$ cat config.mk
export PLATFORM = asap7
export DESIGN_NAME = dma_fifo_drain_flat
export DESIGN_NICKNAME = d
export VERILOG_FILES = /design/src/rtl/dma_pkg.sv /design/src/rtl/dma_fifo_drain_if.sv /design/src/rtl/dma_skid_buf.sv /design/src/rtl/dma_fifo_drain.sv /design/src/flat_wrapper.sv
export SDC_FILE = /design/constraint.sdc
export NUM_CORES = 1
export LEC_CHECK = 0
export ABC_AREA = 1
export BUFFER_PORTS_ARGS = -buffer_cell BUFx4_ASAP7_75t_R
export CAP_MARGIN = 0
export CORE_UTILIZATION = 63
export CORNER = TC
export CTS_BUF_LIST = BUFx8_ASAP7_75t_R BUFx16f_ASAP7_75t_R
export CTS_CLUSTER_SIZE = 30
export DETAILED_ROUTE_END_ITERATION = 10
export GPL_TIMING_DRIVEN = 0
export PLACE_DENSITY_LB_ADDON = 0.2
export RECOVER_POWER = 25
export REMOVE_ABC_BUFFERS = 1
export SETUP_SLACK_MARGIN = 50.0
export SLEW_MARGIN = 20
export SYNTH_ARGS = -nofsm -noshare
export SYNTH_HDL_FRONTEND = slang
export SYNTH_SLANG_ARGS = --single-unit
$ cat constraint.sdc
# times in ps, capacitances in fF
create_clock -name clk -period 490 [get_ports clk]
set_input_delay 24.5 -clock clk [delete_from_list [all_inputs] [get_ports clk]]
set_output_delay 24.5 -clock clk [all_outputs]
set_load 2 [all_outputs]
$ cat src/rtl/dma_pkg.sv
// rtl/dma_pkg.sv - shared types and constants for the FIFO drain DMA engine
package dma_pkg;

    typedef enum logic [1:0] {
        DMA_IDLE = 2'd0,
        DMA_XFER = 2'd1,
        DMA_DONE = 2'd2
    } dma_drain_state_t;

    localparam int DMA_SKID_DEPTH = 2;

endpackage

$ cat src/rtl/dma_fifo_drain_if.sv
// rtl/dma_fifo_drain_if.sv - FIFO read channel and memory write channel of the drain engine
interface dma_fifo_drain_if #(
    parameter int DATA_WIDTH = 8,
    parameter int ADDR_WIDTH = 16
);
    logic                  fifo_empty;
    logic                  fifo_r_en;
    logic [DATA_WIDTH-1:0] fifo_rdata;
    logic                  mem_wr_valid;
    logic                  mem_wr_ready;
    logic [ADDR_WIDTH-1:0] mem_wr_addr;
    logic [DATA_WIDTH-1:0] mem_wr_data;

    modport master (
        input  fifo_empty, fifo_rdata, mem_wr_ready,
        output fifo_r_en, mem_wr_valid, mem_wr_addr, mem_wr_data
    );

    modport slave (
        output fifo_empty, fifo_rdata, mem_wr_ready,
        input  fifo_r_en, mem_wr_valid, mem_wr_addr, mem_wr_data
    );
endinterface

$ cat src/rtl/dma_skid_buf.sv
// rtl/dma_skid_buf.sv - 2-entry skid buffer between FIFO read data and memory write port
module dma_skid_buf
    import dma_pkg::*;
#(
    parameter int DATA_WIDTH = 8
) (
    input  logic                  clk,
    input  logic                  rst_n,
    input  logic                  push_i,
    input  logic [DATA_WIDTH-1:0] push_data_i,
    input  logic                  pop_i,
    input  logic                  flush_i,
    output logic [DATA_WIDTH-1:0] head_o,
    output logic [1:0]            occ_o
);
    logic [DATA_WIDTH-1:0] ent0_q, ent0_d;
    logic [DATA_WIDTH-1:0] ent1_q, ent1_d;
    logic [1:0]            occ_q, occ_d;

    always_comb begin
        ent0_d = ent0_q;
        ent1_d = ent1_q;
        occ_d  = occ_q;
        if (flush_i) begin
            occ_d = 2'd0;
        end else begin
            case ({push_i, pop_i})
                2'b10: begin
                    if (occ_q == 2'd0) ent0_d = push_data_i;
                    else               ent1_d = push_data_i;
                    occ_d = occ_q + 2'd1;
                end
                2'b01: begin
                    ent0_d = ent1_q;
                    occ_d  = occ_q - 2'd1;
                end
                2'b11: begin
                    // Occupancy is unchanged; the new word lands behind whatever remains.
                    if (occ_q == 2'(DMA_SKID_DEPTH)) begin
                        ent0_d = ent1_q;
                        ent1_d = push_data_i;
                    end else begin
                        ent0_d = push_data_i;
                    end
                end
                default: ;
            endcase
        end
    end

    always_ff @(posedge clk) begin
        if (!rst_n) begin
            ent0_q <= '0;
            ent1_q <= '0;
            occ_q  <= 2'd0;
        end else begin
            ent0_q <= ent0_d;
            ent1_q <= ent1_d;
            occ_q  <= occ_d;
        end
    end

    assign head_o = ent0_q;
    assign occ_o  = occ_q;
endmodule

$ cat src/rtl/dma_fifo_drain.sv
// rtl/dma_fifo_drain.sv - DMA engine draining the staging FIFO into word writes to memory
module dma_fifo_drain
    import dma_pkg::*;
#(
    parameter int DATA_WIDTH = 8,
    parameter int ADDR_WIDTH = 16,
    parameter int LEN_WIDTH  = 16
) (
    input  logic                  clk,
    input  logic                  rst_n,
    input  logic                  start,
    input  logic [ADDR_WIDTH-1:0] dst_addr,
    input  logic [LEN_WIDTH-1:0]  xfer_len,
    input  logic                  abort,
    output logic                  busy,
    output logic                  done,
    output logic                  aborted,
    dma_fifo_drain_if.master      bus
);
    dma_drain_state_t      state_q, state_d;
    logic [LEN_WIDTH-1:0]  pops_left_q, pops_left_d;
    logic [LEN_WIDTH-1:0]  writes_left_q, writes_left_d;
    logic [ADDR_WIDTH-1:0] addr_q, addr_d;
    logic                  aborted_q, aborted_d;
    logic                  inflight_q;

    logic                  xfer_abort;
    logic                  accept;
    logic                  pop;
    logic [1:0]            occ;
    logic [2:0]            fill;
    logic [DATA_WIDTH-1:0] head;

    assign xfer_abort = (state_q == DMA_XFER) && abort;
    assign accept     = bus.mem_wr_valid && bus.mem_wr_ready;
    // Words the buffer will hold after this edge if nothing new is popped.
    assign fill       = {1'b0, occ} + {2'b00, inflight_q} - {2'b00, accept};
    assign pop        = (state_q == DMA_XFER) && !xfer_abort && !bus.fifo_empty
                        && (pops_left_q != '0) && (fill < 3'(DMA_SKID_DEPTH));

    dma_skid_buf #(
        .DATA_WIDTH (DATA_WIDTH)
    ) u_skid (
        .clk         (clk),
        .rst_n       (rst_n),
        .push_i      (inflight_q),
        .push_data_i (bus.fifo_rdata),
        .pop_i       (accept),
        .flush_i     (xfer_abort),
        .head_o      (head),
        .occ_o       (occ)
    );

    always_comb begin
        state_d       = state_q;
        pops_left_d   = pops_left_q;
        writes_left_d = writes_left_q;
        addr_d        = addr_q;
        aborted_d     = aborted_q;
        case (state_q)
            DMA_IDLE: begin
                if (start) begin
                    addr_d        = dst_addr;
                    pops_left_d   = xfer_len;
                    writes_left_d = xfer_len;
                    aborted_d     = 1'b0;
                    state_d       = (xfer_len == '0) ? DMA_DONE : DMA_XFER;
                end
            end
            DMA_XFER: begin
                if (pop) pops_left_d = pops_left_q - LEN_WIDTH'(1);
                if (accept) begin
                    addr_d = addr_q + ADDR_WIDTH'(1);
                    if (writes_left_q != '0) writes_left_d = writes_left_q - LEN_WIDTH'(1);
                end
                if (xfer_abort) begin
                    state_d   = DMA_IDLE;
                    aborted_d = 1'b1;
                end else if (accept && (writes_left_q == LEN_WIDTH'(1))) begin
                    state_d = DMA_DONE;
                end
            end
            DMA_DONE: state_d = DMA_IDLE;
            default:  state_d = DMA_IDLE;
        endcase
    end

    always_ff @(posedge clk) begin
        if (!rst_n) begin
            state_q       <= DMA_IDLE;
            pops_left_q   <= '0;
            writes_left_q <= '0;
            addr_q        <= '0;
            aborted_q     <= 1'b0;
            inflight_q    <= 1'b0;
        end else begin
            state_q       <= state_d;
            pops_left_q   <= pops_left_d;
            writes_left_q <= writes_left_d;
            addr_q        <= addr_d;
            aborted_q     <= aborted_d;
            inflight_q    <= pop;
        end
    end

    assign busy             = (state_q != DMA_IDLE);
    assign done             = (state_q == DMA_DONE);
    assign aborted          = aborted_q;
    assign bus.fifo_r_en    = pop;
    assign bus.mem_wr_valid = (occ != 2'd0);
    assign bus.mem_wr_addr  = addr_q;
    assign bus.mem_wr_data  = head;
endmodule
$ cat src/flat_wrapper.sv
// flat-port wrapper written by rule: the top's interface ports become plain ports
module dma_fifo_drain_flat import dma_pkg::*;
#(
    parameter int DATA_WIDTH = 8,
    parameter int ADDR_WIDTH = 16,
    parameter int LEN_WIDTH  = 16
)
  (clk, rst_n, start, dst_addr, xfer_len, abort, busy, done, aborted, bus_fifo_empty, bus_fifo_rdata, bus_mem_wr_ready, bus_fifo_r_en, bus_mem_wr_valid, bus_mem_wr_addr, bus_mem_wr_data);
  dma_fifo_drain_if #(.DATA_WIDTH(DATA_WIDTH), .ADDR_WIDTH(ADDR_WIDTH)) bus_i ();
  input  logic clk;
  input  logic rst_n;
  input  logic start;
  input  logic [ADDR_WIDTH-1:0] dst_addr;
  input  logic [LEN_WIDTH-1:0] xfer_len;
  input  logic abort;
  output logic busy;
  output logic done;
  output logic aborted;
  input wire logic [$bits(bus_i.fifo_empty)-1:0] bus_fifo_empty;
  input wire logic [$bits(bus_i.fifo_rdata)-1:0] bus_fifo_rdata;
  input wire logic [$bits(bus_i.mem_wr_ready)-1:0] bus_mem_wr_ready;
  output wire logic [$bits(bus_i.fifo_r_en)-1:0] bus_fifo_r_en;
  output wire logic [$bits(bus_i.mem_wr_valid)-1:0] bus_mem_wr_valid;
  output wire logic [$bits(bus_i.mem_wr_addr)-1:0] bus_mem_wr_addr;
  output wire logic [$bits(bus_i.mem_wr_data)-1:0] bus_mem_wr_data;
  assign bus_i.fifo_empty = bus_fifo_empty;
  assign bus_i.fifo_rdata = bus_fifo_rdata;
  assign bus_i.mem_wr_ready = bus_mem_wr_ready;
  assign bus_fifo_r_en = bus_i.fifo_r_en;
  assign bus_mem_wr_valid = bus_i.mem_wr_valid;
  assign bus_mem_wr_addr = bus_i.mem_wr_addr;
  assign bus_mem_wr_data = bus_i.mem_wr_data;
  dma_fifo_drain #(.DATA_WIDTH(DATA_WIDTH), .ADDR_WIDTH(ADDR_WIDTH), .LEN_WIDTH(LEN_WIDTH)) u_core (.clk(clk), .rst_n(rst_n), .start(start), .dst_addr(dst_addr), .xfer_len(xfer_len), .abort(abort), .busy(busy), .done(done), .aborted(aborted), .bus(bus_i));
endmodule
==> impl_metrics.json <==
{
  "status": "completed",
  "io_pins": 75,
  "synth_top_area_share_pct": 29.3,
  "layout-drive-gt1-share_pct": 27.8,
  "crit_start": "u_core.state_q[1]",
  "finalCriticalPeriod_ps": 401,
  "cts_tree": "done",
  "die_y_um": 12.5,
  "portBuffers": 74,
  "crit_arrival_ps": 448,
  "worstSetupPathType": "flop to flop",
  "startpoint_type": "flop",
  "wl_m3_um": 676,
  "wl_m2_um": 471,
  "grt_max_degree": 24,
  "die-area_um2": 157,
  "synth_seq_cells": 70,
  "whs_ps": 0.436,
  "finalSetupViolations": 0,
  "fill_cells": 561,
  "cts_buffer_depth": 2,
  "place.gp.congestion": 0.560,
  "synth_area_leaders": "DFFHQNx1 29%, AOI21x1 9.7%, NOR2x1 7.9%",
  "first_pass_iters": 4,
  "clk_pin_slew_ps": 16,
  "final_nets": 710,
  "r2r-start": "u_core.state_q[1]",
  "start_util_pct": 64.8,
  "clock_latency_ps": 54,
  "synth_top_area_cell": "DFFHQNx1",
  "postSynth.asyncResetShare_pct": 0,
  "htree_levels": 3,
  "post_dp_cell_area_um2": 78.0,
  "route.m4.wl_um": 125,
  "cts_buffers": 9,
  "ys_seq_area_share_pct": 29.3,
  "detail-route-antenna-nets": 0,
  "critPathMaxFanout": 11,
  "rsz0062_at_grt": "false",
  "p_leak_uw": 0.0681,
  "hp-class": "input pin to flop",
  "postSynthCellCount": 594,
  "final_hold_viol_count": 0,
  "antenna_cells": 0,
  "synthFlopType": "DFFHQNx1",
  "ff2ff_path_depth": 10,
  "initialDrtViolationCount": 90,
  "worst_pin_slew_ps": 222,
  "synth_cell_type_count": 33,
  "core-area_um2": 107,
  "critPathRequiredTime_ps": 537,
  "powerDensity_nw_per_um2": 6510,
  "die_w_um": 12.5,
  "grt_overflow": 0,
  "rows": 38,
  "post_synth.cell_area_avg_um2": 0.117,
  "end_kind": "flop",
  "grt_pass1_vias": 5167,
  "grt_usage_pct": 11.0,
  "via_count": 5145,
  "slew_viol_final": 0,
  "relSlewSlack_pct": 30.6,
  "drc": 0,
  "grt_first_pass_wirelength_um": 2240,
  "min_period_over_period_pct": 81.9,
  "area_growth_pct": 16.4,
  "dp_hpwl_um": 993,
  "cts_hold_buf": 0,
  "r2r_end": "u_core.pops_left_q[12]",
  "cts.sink_count": 70,
  "max-cap-violations": 0,
  "wirelength_um": 1350,
  "cp-endpoint": "u_core.pops_left_q[12]",
  "fin_cells": 744,
  "vias_per_cell": 6.92,
  "r2r_setup_slack_ps": 89,
  "dp_cells": 720,
  "max_freq_mhz": 2490,
  "ys.warnings.count": 1,
  "postLayoutCellArea_um2": 81.1,
  "cts_root_buffer": "BUFx8",
  "ir_drop_uv": 3240,
  "wire_per_inst_um": 1.81,
  "clock_skew_ps": 3.12,
  "syn_area_um2": 69.7
}
[logic make-up (layout without fill, tap and decap cells)]
kind of cell | count (synthesis) | in the layout | synth area share (%)
buf+inv | 114 | 185 | 9.06
compound gates | 205 | 206 | 32.0
xor+xnor | 13 | 13 | 2.99
flops | 70 | 70 | 29.3
simple gates | 192 | 194 | 26.7
[worst min path at each step]
| stage | startpoint | endpoint | cells after the start |
|---|---|---|---|
| after detailed placement | dst_addr[13] | u_core.bus.mem_wr_addr[13] | 3 |
| final | dst_addr[13] | u_core.bus.mem_wr_addr[13] | 3 |
| after global placement | dst_addr[14] | u_core.bus.mem_wr_addr[14] | 3 |
| after global routing | bus_fifo_rdata[4] | u_core.u_skid.ent1_q[4] | 2 |
| after floorplan | rst_n | u_core.bus.mem_wr_addr[8] | 2 |
| after CTS | dst_addr[13] | u_core.bus.mem_wr_addr[13] | 3 |
[what timing repair did]
item                                    CTS  global route
pin swaps                                 2             0
endpoints found under the hold margin     0             0
gates resized for setup                   0             0
setup buffers                             0             6
gates cloned                              2             1
endpoints found under the setup margin   31             8
[synthesized netlist by cell type, types with 10 or more instances]
library cell,number
OA21x2,28
AOI21x1,58
AND2x2,26
BUFx2,19
NAND2x1,54
INVx1,82
NAND3x1,10
NOR2x1,63
AO21x1,59
OAI21x1,46
DFFHQNx1,70
AND3x1,15
[metal layers]
metal  GRT usage (%)  share of wire [%]
M4              2.89                9.3
M6                 0                  0
M2              23.8                 35
M7                 0                  0
M3              22.6                 50
M5              4.39                5.6
[area by class of cell]
class / instances / area [um^2] / area share, %
Tap cell: 76 / 2.22 / 2.73
Inverter: 86 / 3.86 / 4.76
Multi-Input combinational cell: 413 / 43.3 / 53.3
Timing Repair Buffer: 84 / 9.16 / 11.3
Clock inverter: 5 / 0.292 / 0.360
Clock buffer: 10 / 1.90 / 2.34
Sequential cell: 70 / 20.4 / 25.2
[per-stage QoR]
stage          setup slack [ps]  util, %  TNS (ps)  total power (uW)
3_5_place_dp              -18.6     72.6      -156               387
4_1_cts                    58.6     74.8         0               526
6_report                   88.9     75.4         0               528
5_1_grt                    71.7     75.4         0               544
3_3_place_gp              -91.9     71.6     -2191               383
2_1_floorplan             -11.9        -     -18.7               348
[critical path, stage by stage, from the launching register on]
cell      delay [ps]
DFFHQNx1          89
INVx2             32
NOR2x2            40
NAND2x2           30
NOR2x1            18
NAND3x1           22
INVx1             21
AOI21x1           54
INVx2             47
OAI21x1           23
NOR2x1            15
[state kept, by name, summed over array words and instances (netlist names)]
register                cells
u_core.pops_left_q         16
u_core.u_skid.occ_o         2
u_core.aborted              1
u_core.u_skid.ent1_q        8
u_core.state_q              2
u_core.writes_left_q       16
u_core.u_skid.head_o        8
u_core.inflight_q           1
u_core.bus.mem_wr_addr     16
[where the power goes]
part / switching (uW) / leakage (uW) / total [uW] / internal (uW)
clock network: 63.4 / 0.00292 / 142 / 78.9
logic: 97.7 / 0.0495 / 178 / 80.1
registers: 16.3 / 0.0157 / 208 / 192
[layout by cell type, fill, tap and decap left out]
| cell | instances |
|---|---|
| AOI221x1 | 1 |
| BUFx12 | 1 |
| BUFx3 | 5 |
| INVx3 | 3 |
| OAI22x1 | 1 |
| OR4x1 | 4 |
| BUFx4 | 74 |
| INVx1 | 82 |
| AO22x1 | 1 |
| OR3x1 | 2 |
| NAND3x1 | 10 |
| XOR2x2 | 7 |
| BUFx8 | 9 |
| DFFHQNx1 | 70 |
| NOR2x1 | 65 |
| AO31x2 | 1 |
| AND4x1 | 3 |
| AND3x1 | 15 |
| OA211x2 | 4 |
| NAND2x1 | 54 |
| OAI21x1 | 46 |
| BUFx12f | 1 |
| AND2x2 | 26 |
| BUFx16f | 2 |
| AO21x2 | 1 |
| BUFx6f | 1 |
| NAND2x2 | 6 |
| AO21x1 | 59 |
| XNOR2x2 | 6 |
| AOI21x1 | 59 |
| INVx2 | 6 |
| BUFx10 | 1 |
| NOR3x1 | 5 |
| AOI211x1 | 5 |
| OA21x2 | 28 |
| NOR2x2 | 4 |
(Power assumes the default switching activity.)
